File: src/rtl/cipher_seq_ctrl.sv
// Sequencer for the 8-byte shift-XOR stream cipher: byte loads become encrypt/inc strobes, reads walk the byte select.
// Optional sticky overflow flag: define CIPHER_OVERFLOW_FLAG_EN.
module cipher_seq_ctrl #(
  parameter int SETTLE_CYCLES = 1,
  parameter int DEPTH         = 8
) (
  input  logic       clk,
  input  logic       rst_n,
  input  logic       in_valid,
  input  logic [7:0] in_data,
  output logic       in_ready,
  input  logic       rd_start,
  input  logic       rd_view,
  output logic       out_valid,
  output logic [7:0] out_data,
  input  logic       out_ready,
  output logic       rd_done,
  output logic [3:0] count,
  output logic [7:0] cph_data,
  output logic       cph_encrypt,
  output logic       cph_inc,
  output logic [2:0] cph_ct,
  output logic       cph_view,
  input  logic [7:0] cph_rd,
  output logic       overflow
);

  generate
    if (DEPTH != 8) begin : g_depth_chk
      $error("cipher_seq_ctrl: DEPTH must be 8");
    end
    if (SETTLE_CYCLES < 1 || SETTLE_CYCLES > 4) begin : g_settle_chk
      $error("cipher_seq_ctrl: SETTLE_CYCLES must be 1..4");
    end
  endgenerate

  typedef enum logic [2:0] {
    IDLE, LD_SETUP, LD_PULSE, LD_HOLD, RD_SET, RD_WAIT, RD_OUT, RD_DONE
  } state_t;

  localparam logic [3:0] FULL_CNT    = 4'(DEPTH);
  localparam logic [1:0] SETTLE_LAST = 2'(SETTLE_CYCLES - 1);

  state_t     state_r;
  logic [1:0] wait_r;

  // Main sequencer; cph_ct doubles as the read index so the select line is always registered.
  always_ff @(posedge clk or negedge rst_n) begin
    if (!rst_n) begin
      state_r     <= IDLE;
      wait_r      <= 2'd0;
      in_ready    <= 1'b0;
      out_valid   <= 1'b0;
      out_data    <= 8'h00;
      rd_done     <= 1'b0;
      count       <= 4'd0;
      cph_data    <= 8'h00;
      cph_encrypt <= 1'b0;
      cph_inc     <= 1'b0;
      cph_ct      <= 3'd0;
      cph_view    <= 1'b0;
    end else begin
      case (state_r)
        IDLE: begin
          rd_done <= 1'b0;
          if (in_valid && in_ready) begin
            cph_data    <= in_data;
            cph_encrypt <= 1'b1;
            in_ready    <= 1'b0;
            state_r     <= LD_SETUP;
          end else if (rd_start) begin
            in_ready <= 1'b0;
            if (count == 4'd0) begin
              rd_done <= 1'b1;
              state_r <= RD_DONE;
            end else begin
              cph_ct   <= 3'(count - 4'd1);
              cph_view <= rd_view;
              state_r  <= RD_SET;
            end
          end else begin
            in_ready <= 1'b1;
          end
        end
        LD_SETUP: begin
          cph_inc <= 1'b1;
          state_r <= LD_PULSE;
        end
        LD_PULSE: begin
          cph_inc <= 1'b0;
          state_r <= LD_HOLD;
        end
        LD_HOLD: begin
          cph_encrypt <= 1'b0;
          in_ready    <= 1'b1;
          if (count != FULL_CNT) begin
            count <= count + 4'd1;
          end else begin
            count <= count;
          end
          state_r <= IDLE;
        end
        RD_SET: begin
          cph_encrypt <= 1'b0;
          wait_r      <= 2'd0;
          state_r     <= RD_WAIT;
        end
        RD_WAIT: begin
          if (wait_r == SETTLE_LAST) begin
            out_data  <= cph_rd;
            out_valid <= 1'b1;
            state_r   <= RD_OUT;
          end else begin
            wait_r <= wait_r + 2'd1;
          end
        end
        RD_OUT: begin
          if (out_ready) begin
            out_valid <= 1'b0;
            if (cph_ct == 3'd0) begin
              rd_done <= 1'b1;
              state_r <= RD_DONE;
            end else begin
              cph_ct  <= cph_ct - 3'd1;
              state_r <= RD_SET;
            end
          end else begin
            out_valid <= 1'b1;
          end
        end
        RD_DONE: begin
          rd_done  <= 1'b0;
          in_ready <= 1'b1;
          state_r  <= IDLE;
        end
        default: begin
          cph_inc     <= 1'b0;
          cph_encrypt <= 1'b0;
          out_valid   <= 1'b0;
          rd_done     <= 1'b0;
          in_ready    <= 1'b0;
          state_r     <= IDLE;
        end
      endcase
    end
  end

`ifdef CIPHER_OVERFLOW_FLAG_EN
  logic overflow_r;

  // Sticky flag: a load while already full has discarded the oldest byte.
  always_ff @(posedge clk or negedge rst_n) begin
    if (!rst_n) begin
      overflow_r <= 1'b0;
    end else if (state_r == LD_HOLD && count == FULL_CNT) begin
      overflow_r <= 1'b1;
    end else begin
      overflow_r <= overflow_r;
    end
  end

  assign overflow = overflow_r;
`else
  assign overflow = 1'b0;
`endif

endmodule

File: config.mk
export PLATFORM = asap7
export DESIGN_NAME = cipher_seq_ctrl
export DESIGN_NICKNAME = d
export VERILOG_FILES = /design/src/rtl/cipher_seq_ctrl.sv
export SDC_FILE = /design/constraint.sdc
export NUM_CORES = 1
export LEC_CHECK = 0
export ABC_CLOCK_PERIOD_IN_PS = 250
export CAP_MARGIN = 20
export CORE_AREA = 1 1 9.6 9.8
export CORNER = BC
export DETAILED_ROUTE_END_ITERATION = 7
export DIE_AREA = 0 0 10.6 10.8
export DONT_BUFFER_PORTS = 1
export PLACE_DENSITY = 0.56
export SYNTH_ARGS = -nofsm -noshare
export SYNTH_HDL_FRONTEND = slang
export SYNTH_SLANG_ARGS = --single-unit
export TNS_END_PERCENT = 20
File: constraint.sdc
# times in ps, capacitances in fF
create_clock -name clk -period 250 [get_ports clk]
set_input_delay 25 -clock clk [delete_from_list [all_inputs] [get_ports clk]]
set_output_delay 25 -clock clk [all_outputs]
set_load 10 [all_outputs]
Word-level counts from Yosys, hierarchy flattened
Index checks and enable logic that the tools add are counted.
{"block": "totals", "register_bits": 34, "input_bits": 22, "out_inout_bits": 30, "elab_cells": 90}
{"block": "op_classes", "add_sub_neg": 4, "n_eq_ne": 18, "n_mux": 30, "bitwise": 2, "n_reduce_logical": 24}
{"op": "3-bit 2-to-1 mux", "n": 9}
{"op": "3-bit case mux with 7 select lines", "n": 1}
{"op": "2-bit != test (second input constant)", "n": 9}
{"op": "3-bit equality test (second input constant)", "n": 4}
{"op": "2-bit AND reduction", "n": 6}
{"op": "2-bit nonzero test", "n": 6}
{"op": "1-bit 2-to-1 mux", "n": 10}
{"op": "1-bit case mux with 2 select lines", "n": 4}
{"op": "3-bit by 2-bit equality test with 1-bit output (second input constant)", "n": 2}
{"op": "3-bit zero test", "n": 2}
{"op": "2-bit 2-to-1 mux", "n": 3}
{"op": "3-bit case mux with 2 select lines", "n": 1}
{"op": "3-bit AND reduction", "n": 2}
{"op": "6-bit AND reduction", "n": 1}
{"op": "3-bit by 1-bit subtractor with 3-bit output (second input constant)", "n": 2}
{"op": "4-bit by 1-bit adder with 4-bit output (second input constant)", "n": 1}
{"op": "4-bit zero test", "n": 1}
{"op": "4-bit != test (second input constant)", "n": 1}
{"op": "2-bit case mux with 2 select lines", "n": 1}
{"op": "4-bit AND reduction", "n": 1}
{"op": "2-bit OR reduction", "n": 2}
{"op": "3-bit by 1-bit equality test with 1-bit output (second input constant)", "n": 1}
{"op": "3-bit != test (second input constant)", "n": 1}
{"op": "1-bit case mux with 3 select lines", "n": 1}
{"op": "5 further kinds", "n": 6}

Logic depth before layout (Yosys ltp)
Gate-level depths: netlist of the first run.
{"block": "depth", "depth_word": 5, "mapped_depth": 7, "ltp_nobuf": 5}

Least setup slack after synthesis of the first run
No wires, ideal clock.
{"block": "synth_path", "kind": "register to register", "startpoint": "register state_r[1]", "endpoint": "register state_r[1]", "setup_time_ps": 14.8, "arrival_time_ps": 173.8, "setup_slack_ps": 61.3, "stages_incl_launch_ff": 7, "n_path_buf": 1, "period_less_slack_ps": 188.7, "cell_sequence": "DFFASRHQNx1 > BUFx6f > INVx1 > OR4x1 > OA211x2 > AO32x1 > NOR2x1"}
{"block": "synth_via", "elab_chain_len": 3, "elab_cells_between_ends": 14, "cone_classes": "10 x eq/ne; 1 x mux; 3 x reduce/logical"}
{"element": "from (decl)", "line": "44", "text": "state_t state_r;"}
{"element": "from (signal assigned)", "line": "50", "text": "state_r <= IDLE;"}
{"element": "from (signal assigned)", "line": "70", "text": "state_r <= LD_SETUP;"}
{"element": "from (signal assigned)", "line": "75", "text": "state_r <= RD_DONE;"}
{"element": "3-bit by 2-bit equality test with 1-bit output (tied with other cells)", "line": "63", "text": "case (state_r)"}
{"element": "2-bit OR reduction (no line) (tied with other cells)"}
{"element": "3-bit case mux with 7 select lines / 3-bit AND reduction (equally long branches)"}
Parallel ways exist; a longest one is shown, timed or not.
A chain may end at the register's enable or synchronous reset.

Final worst setup path of the first run
{"block": "layout_path", "startpoint": "register state_r[1]", "endpoint": "register out_data[7]"}
{"block": "layout_via", "elab_chain_len": 2}
{"element": "3-bit equality test", "line": "63"}
{"element": "2-bit AND reduction (no line)"}
{"element": "to (signal assigned)", "line": "110", "text": "out_data <= cph_rd;"}
{"element": "to (decl)", "line": "15", "text": "output logic [7:0] out_data,"}
No other way between the ends.

==> results.md, run 1 <==
- Area leader, netlist: DFFASRHQNx1
- Avg WL per Cell: 1.53 um
- Post-DP Area: between 30 and 40 sq um
- Vias in the first global route: between 1.5k and 2k
- CTS Sinks: 34
- Mapped Cells: 200
- Switch Pwr: between 0.7 and 0.8 mW
- Residual DRC: 0
- Rows: 32
- Worst setup margin: 35.1 ps
- Setup CP Type: reg2reg
- Fin area: 34.0 sq um
- Worst-path clk slew: 25 ps
- Post-placement worst setup slack: around 54 ps
- Hold Path Class: in2async
- Placer congestion estimate: 0.526
- Root Buffer: BUFx2
- Top cells by area, synth: DFFASRHQNx1, AO21x1, INVx1
- Worst slew pin tran: 107 ps
- Avg Cell Area, Syn: 0.138 sq um
- Initial Util: a little under two fifths
- Total Power: 1.51 mW
- Crit path arrival time: 244 ps
- Most frequent cells in the layout: BUFx2, INVx1, DFFASRHQNx1, TIEHIx1, AO21x1
- Crit Path Max Fanout: 17
- Mapped Area: 27.6 sq um
- Cell total after placement: about 300
- Pins over their slew limit: 0
- Boundary pin count: 52
- Worst Path Required: 279 ps
- Vias: approximately 2k
- Die area: 114 sq um
- Outcome: finished, final reports clean
- Detail Route Antenna Nets: 0
- Total global-route track usage: around 5.8%
- Post-layout min period: about 210 ps
- Clk buf depth: 2
- Leakage power: approximately 16 nW
- Reg area: 12.9 sq um
- CP Launch Type: flop
- Yosys top cell area share: 46.7%
- DP HPWL: 368 um
- Drt total wl: 522 um
- Most common cell after layout, fill and taps aside: BUFx2
- Maximum resistive drop on vdd: 5.55 mV
- Non-filler cells in the finished layout: 341
- Final net count: roughly 300
- Slew HR: 66.7%
- Diodes inserted: 0
- M2 usage: 11.4%
- GR Util M4: 2.28%
- Die Ht: ~11 um
- Multi-input logic area: 11.7 sq um
- Int Power: 0.757 mW
- Synth Warn #: 1
- Num CTS Buffers: 5
- Unique masters post-synth: 29
- # setup viols final: 0
- Starting DRT DRC Count: 38
- Type of destination of the critical path: flop
- Share of layout cells above drive strength 1: 31.4%
- H-tree Lvls: 2
- Max cap viols: 0
- Worst-skew pair later-pin latency: 38 ps
- Highest clock rate: 4650 MHz
- Vias per Instance: 5.84
- Fin Setup TNS: 0 ps
- Area grow syn2layout: 23.4%
- Worst Skew: 3.23 ps
- Post-synthesis sequential area ratio: between 40% and 50%
- Final worst path period share: approximately 86%
- Core area: 73.7 sq um
- Die width: 10.6 um
- Net Sw Frac: between 40% and 50%
- Total congestion overflow: 0
- TritonCTS clock tree: done
- Reg power frac: 28.7%
- IO buf count: 0
- Final hold vios: 0
- Largest net degree at the start of global routing: 35
- DR pass1 iterations: 3
- Worst hold slack: 2.09 ps
- Yosys reg bits: 34
- Combinational Power Share: 61.5%
- Clock power share: 9.8%
- First-pass GRT wire length: ~840 um
- FILL cells: 381
- GRT busiest layer: M3
- Final Util: between 40% and 50%
- Pwr dens: 44400 nW/um^2
- RSZ-0062 raised after global routing: no
- Grt M3 use: 12.0%
path summary, 6_finish.rpt:
path / from / end / slack (ps) / depth (start not counted)
max in group asynchronous: rst_n / out_data[1] / 226 / 1
worst min-delay path: rst_n / cph_inc / 2 / 1
worst min register to register: wait_r[1] / wait_r[1] / 41 / 1
worst max-delay path: state_r[1] / out_data[7] / 35 / 7
min in group clk: out_ready / out_valid / 5 / 3
worst max register to register: state_r[1] / out_data[7] / 35 / 7
synthesized netlist by cell type:
cell,number
NOR2x1,13
AO21x1,20
OR4x1,5
OR3x1,4
BUFx4f,2
AO22x1,1
OAI21x1,7
OR2x2,3
AND2x2,5
NAND2x1,12
AND4x1,4
DFFASRHQNx1,34
INVx2,1
AO32x1,1
AND3x1,10
AO31x2,1
NAND3x1,2
BUFx2,1
OA21x2,13
INVx1,37
TIELOx1,1
BUFx3,4
OA211x2,3
TIEHIx1,1
XNOR2x2,5
AOI21x1,4
BUFx6f,4
AOI211x1,1
AO222x2,1
cell families (layout without fill, tap and decap cells):
family	after synthesis	count (layout)	share of synthesized area, %
AOI/OAI and AO/OA	52	52	20.1
other	2	35	0.317
buffers and inverters	49	93	10.6
xor gates and xnor gates	5	5	2.91
DFF	34	34	46.7
and+or+nand+nor	58	58	19.4
metal layers:
layer  routed length (um)  up-vias
M1                      -      762
M2                    190     1094
M3                    252       99
M4                     39       36
M5                     39        0
M6                      0        0
M7                      0        -
layout make-up:
class	instances	area share, %
Sequential cell	34	37.9
Timing Repair Buffer	47	10.4
Clock inverter	1	0.257
Tie cell	35	4.50
Multi-Input combinational cell	115	34.3
Inverter	38	4.93
Clock buffer	7	2.27
Tap cell	64	5.48
sequential cells by signal (all words and copies together) (netlist names):
name and cells:
count 4, cph_ct 3, cph_data 8, cph_encrypt 1, cph_inc 1, cph_view 1, in_ready 1, out_data 8
out_valid 1, rd_done 1, state_r 3, wait_r 2
power by group through the flow:
stage                     Combinational [mW]  Clock, mW  Sequential [mW]
final                                  0.929      0.148            0.434
after floorplan                        0.831          0            0.421
after CTS                              0.931      0.152            0.434
after global placement                 0.840          0            0.440
after global routing                   0.961      0.157            0.442
after detailed placement               0.842          0            0.440
worst max-delay path, cell delays in order (launching register included):
cell	delay (ps)
DFFASRHQNx1	68
BUFx3	25
NAND2x1	11
OR4x1	27
BUFx3	23
NAND2x1	15
OA21x2	17
BUFx2	12
what timing repair did:
| item | 4_1_cts | 5_1_grt |
|---|---|---|
| setup buffers | 0 | 0 |
| hold buffers | 39 | 1 |
| resized for setup | 0 | 0 |
| endpoints found under the hold margin | 55 | 1 |
Note: power is estimated with default switching activity, not from simulation.
==> inputs of run 2 (changes only) <==
- CELL_PAD_IN_SITES_DETAIL_PLACEMENT: not set -> 1
- CELL_PAD_IN_SITES_GLOBAL_PLACEMENT: not set -> 1
- PLACE_DENSITY: 0.56 -> 0.67
==> run 2 against run 1 <==
- wire length is 6.3% higher
- combinational power is 2% lower
- sequential power increased by 2%
- critical path depth decreased by 1
- die area unchanged
- register-to-register slack got worse by 5 ps
- clock power shrank 26%
- highest routed layer unchanged
==> results.md, run 2 (synthesized netlist as in run 1, its figures left out) <==
- Leakage power: 15.1 nW
- Starting DRT DRC Count: 18
- Vias: 1955
- RSZ-0062 raised after global routing: no
- Diodes inserted: 0
- Boundary pin count: 52
- Combinational Power Share: 62.3%
- Cell total after placement: 291
- GR Util M4: 2.89%
- Non-filler cells in the finished layout: between 300 and 400
- Net Sw Frac: 51.3%
- Maximum resistive drop on vdd: 5.43 mV
- Grt M3 use: 13.3%
- Worst-path clk slew: 25 ps
- Drt total wl: 555 um
- # setup viols final: 0
- CP Launch Type: flop
- Reg power frac: 30.3%
- Highest clock rate: ~4500 MHz
- Vias in the first global route: roughly 2k
- M4 routed WL: 42 um
- Avg WL per Cell: 1.64 um
- Total Power: 1.47 mW
- Rows: 32
- Total global-route track usage: 6.40%
- Postcts setup bufs: 0
- Most frequent cells in the layout: BUFx2, INVx1, DFFASRHQNx1, TIEHIx1, AO21x1
- Worst Path Required: 276 ps
- CTS Sinks: 34
- Reg area: 12.9 sq um
- Setup CP Type: reg2reg
- Clock power share: roughly 7.5%
- Multi-input logic area: 11.7 sq um
- Post-layout min period: 220 ps
- Outcome: finished, final reports clean
- Crit path arrival time: 246 ps
- Placer congestion estimate: ~0.52
- Pwr dens: 43800 nW/um^2
- Max cap viols: 0
- Crit Path Max Fanout: 16
- DRT M2 WL: 199 um
- Final net count: 295
- H-tree Lvls: 2
- Post-CTS Hold Buffers: 39
- Fin Setup TNS: 0 ps
- Clk buf depth: 2
- DR pass1 iterations: 2
- Vias per Instance: 5.78
- Post_cts resized: 0
- Regs by FF count: cph_data (8), out_data (8), count (4)
- Final hold vios: 0
- Most common cell after layout, fill and taps aside: BUFx2
- WL M3: 273 um
- Int Power: 0.715 mW
- Type of destination of the critical path: flop
- Die Ht: 10.8 um
- IO buf count: 0
- Die area: 114 sq um
- Core area: 73.7 sq um
- FILL cells: 514
- Worst-skew pair later-pin latency: between 30 and 40 ps
- Root Buffer: BUFx2
- Hold Path Class: in2async
- M2 usage: 12.0%
- First-pass GRT wire length: 917 um
- GRT busiest layer: M3
- Pins over their slew limit: 0
- TritonCTS clock tree: done
- Num CTS Buffers: 5
- Worst Skew: between 3 and 4 ps
- Final worst path period share: 88.0%
- Die width: 10.6 um
- Switch Pwr: 0.752 mW
- Worst slew pin tran: about 110 ps
- DP HPWL: 387 um
- Total congestion overflow: 0
- Share of layout cells above drive strength 1: 30.7%
- Residual DRC: 0
- Initial Util: a little under two fifths
- Slew HR: 64.6%
- Area grow syn2layout: 21.5%
- Largest net degree at the start of global routing: 35
- Detail Route Antenna Nets: 0
[run 2: final timing paths]
path	start	endpoint	slack (ps)	depth (start not counted)
setup / recovery	state_r[0]	cph_data[2]	30	6
hold / removal	rst_n	out_data[0]	2	1
setup reg to reg	state_r[0]	cph_data[2]	30	6
hold reg to reg	wait_r[1]	wait_r[1]	41	1
max in group asynchronous	rst_n	cph_ct[1]	222	1
min in group clk	rd_start	state_r[0]	3	3
[run 2: critical path, cell delays in order, from the launching register on]
cell         delay (ps)
DFFASRHQNx1          73
BUFx3                29
AND3x1               27
AND3x1               19
BUFx3                25
AO21x1               18
BUFx2                13
[run 2: through the flow]
| stage | cell area, sq um | util, % | setup slack [ps] | hold WS, ps |
|---|---|---|---|---|
| after CTS | 33.5 | 45.5 | 30.8 | 2.19 |
| after global placement | 30.1 | 40.8 | 44.7 | 8.75 |
| final | 33.5 | 45.5 | 29.9 | 2.20 |
| after floorplan | 29.0 | - | 61.3 | 8.10 |
| after detailed placement | 30.1 | 40.8 | 42.0 | 8.64 |
| after global routing | 33.5 | 45.5 | 24.7 | 2.41 |
[run 2: per-layer routing]
metal	share of wire, %	vias to the layer above
M5	7.2	0
M7	0	-
M1	-	756
M3	49	87
M2	36	1075
M6	0	0
M4	7.6	37
[run 2: power groups by stage]
stage | sequential [mW] | clock (mW) | combinational, mW
CTS | 0.445 | 0.113 | 0.915
global route | 0.452 | 0.117 | 0.949
finish | 0.444 | 0.110 | 0.913
global placement | 0.450 | 0 | 0.823
floorplan | 0.421 | 0 | 0.831
detailed placement | 0.451 | 0 | 0.827
[run 2: cell type report]
type,count,area share (%)
clock inverter,1,0.217
tie,35,4.57
multi-input combinational,115,34.9
clock buffer,7,1.52
timing repair buffer,44,9.79
sequential,34,38.5
tap,64,5.57
inverter,38,5.00
==> inputs of run 3 (changes only) <==
- CORE_AREA: 1 1 9.6 9.8 -> 1 1 8.7 8.9
- DIE_AREA: 0 0 10.6 10.8 -> 0 0 9.7 9.9
- PLACE_DENSITY: 0.67 -> 0.8
==> run 3 against run 2 <==
- clock skew decreased by 0.44 ps
- critical endpoint is now state_r[1]
- non-clock buffer count increased by 1
- final cell count decreased by 2.1%
- combinational power increased by 2%
- fmax increased by 3.7%
- wire length increased by 1.1%
- clock power increased by 32%
- highest routed layer unchanged
- largest cell class unchanged
==> results.md, run 3 (synthesized netlist as in run 1, its figures left out) <==
- Total global-route track usage: 7.51%
- IO buf count: 0
- Residual DRC: 0
- Crit path arrival time: 239 ps
- Worst hold slack: 2.53 ps
- TritonCTS clock tree: done
- Most frequent cells in the layout: BUFx2, INVx1, DFFASRHQNx1, TIEHIx1, AO21x1
- Post-layout min period: approximately 210 ps
- Initial Util: 47.6%
- Pwr dens: 44900 nW/um^2
- Cell total after placement: 284
- Reg2Reg Setup Slack: between 30 and 40 ps
- Multi-input logic area: 11.7 sq um
- Core area: 58.0 sq um
- Vias per Instance: 5.99
- Slew HR: approximately two thirds
- CP startpoint: state_r[1]
- CP max-delay cell: DFFASRHQNx1
- Clock power share: 9.6%
- DRT M2 WL: approximately 200 um
- Switch Pwr: 0.754 mW
- Max cap viols: 0
- Most common cell after layout, fill and taps aside: BUFx2
- Combinational Power Share: 61.5%
- Clk buf depth: 2
- M4 routed WL: 56 um
- Rows: 28
- Area grow syn2layout: 21.9%
- CTS Sinks: 34
- Die Ht: 9.90 um
- Detail Route Antenna Nets: 0
- DR pass1 iterations: 2
- CP delay by family, top: flip-flops
- Vias: slightly below 2k
- Final hold vios: 0
- H-tree Lvls: 2
- Drt total wl: 561 um
- First-pass GRT wire length: 929 um
- Final Util: 58.0%
- Fin area: 33.6 sq um
- Net Sw Frac: 50.0%
- Post-placement worst setup slack: 40.8 ps
- Postcts setup bufs: 0
- Hold Path Class: in2async
- Total Power: 1.51 mW
- Worst Path Buf+Inv: 1
- Non-filler cells in the finished layout: ~330
- Boundary pin count: 52
- Fin Setup TNS: 0 ps
- # setup viols final: 0
- Total congestion overflow: 0
- Worst-path clk slew: 24 ps
- Outcome: finished, final reports clean
- Starting DRT DRC Count: 24
- Reg area: 12.9 sq um
- WL M3: between 200 and 300 um
- Die area: 96.0 sq um
- Type of destination of the critical path: flop
- Root Buffer: BUFx2
- Num CTS Buffers: 5
- Vias in the first global route: 1949
- Worst R2R Path Depth: 5
- Highest metal used: M5
- FILL cells: 456
- Leakage power: 15.5 nW
- Worst-skew pair later-pin latency: 38 ps
- Share of layout cells above drive strength 1: a little under a third
- Reg power frac: 28.9%
- Reg-to-Reg End: state_r[1]
- Crit Path Max Fanout: 14
- RSZ-0062 raised after global routing: no
- Final net count: 296
- Worst Skew: 2.99 ps
- Die width: 9.70 um
- Reg2reg start: state_r[1]
- Diodes inserted: 0
- Final worst path period share: 84.9%
- Post-DP Area: 29.9 sq um
- Highest clock rate: 4710 MHz
- Regs by FF count: cph_data (8), out_data (8), count (4)
- Largest net degree at the start of global routing: 35
- Pins over their slew limit: 0
- Avg WL per Cell: roughly 1.7 um
- Worst setup margin: 37.8 ps
- Int Power: 0.756 mW
- Maximum resistive drop on vdd: 6.53 mV
- CP max stage delay: 77 ps
- Placer congestion estimate: 0.534
- Setup CP Type: reg2reg
- Worst slew pin tran: 108 ps
- CP Launch Type: flop
- DP HPWL: roughly 380 um
- Worst Path Required: 276 ps
- Worst path depth: 5
- Worst path cell trace: INVx1 -> OR4x1 -> OA211x2 -> AO32x1 -> NOR2x1
[run 3: worst max-delay path by stage]
stage / end / slack [ps]
2_1_floorplan: state_r[1] / 61
3_3_place_gp: state_r[1] / 45
3_5_place_dp: state_r[1] / 41
4_1_cts: state_r[1] / 39
5_1_grt: state_r[1] / 32
6_report: state_r[1] / 38
[run 3: timing repair]
item	CTS	global route
hold endpoints to repair	55	0
endpoints found under the setup margin	0	0
hold buffers	39	0
gates resized for setup	0	0
[run 3: routing by layer]
metal	vias up	global-route usage, %
M3	107	15.3
M6	0	0
M5	0	2.59
M1	758	-
M2	1086	15.1
M4	32	3.80
M7	-	0
[run 3: cell type report]
cell class / count / share of cell area (%)
clock buffers: 8 / 2.51
well taps: 56 / 4.85
flip-flops and latches: 34 / 38.3
repair buffers: 45 / 10.0
inverters: 38 / 4.98
tie cells: 35 / 4.55
multi-input cells: 115 / 34.8
[run 3: power groups by stage]
stage	Sequential, mW	Combinational, mW	Clock, mW
2_1_floorplan	0.421	0.831	0
6_report	0.436	0.929	0.145
4_1_cts	0.436	0.929	0.148
3_5_place_dp	0.442	0.840	0
3_3_place_gp	0.440	0.835	0
5_1_grt	0.444	0.963	0.152
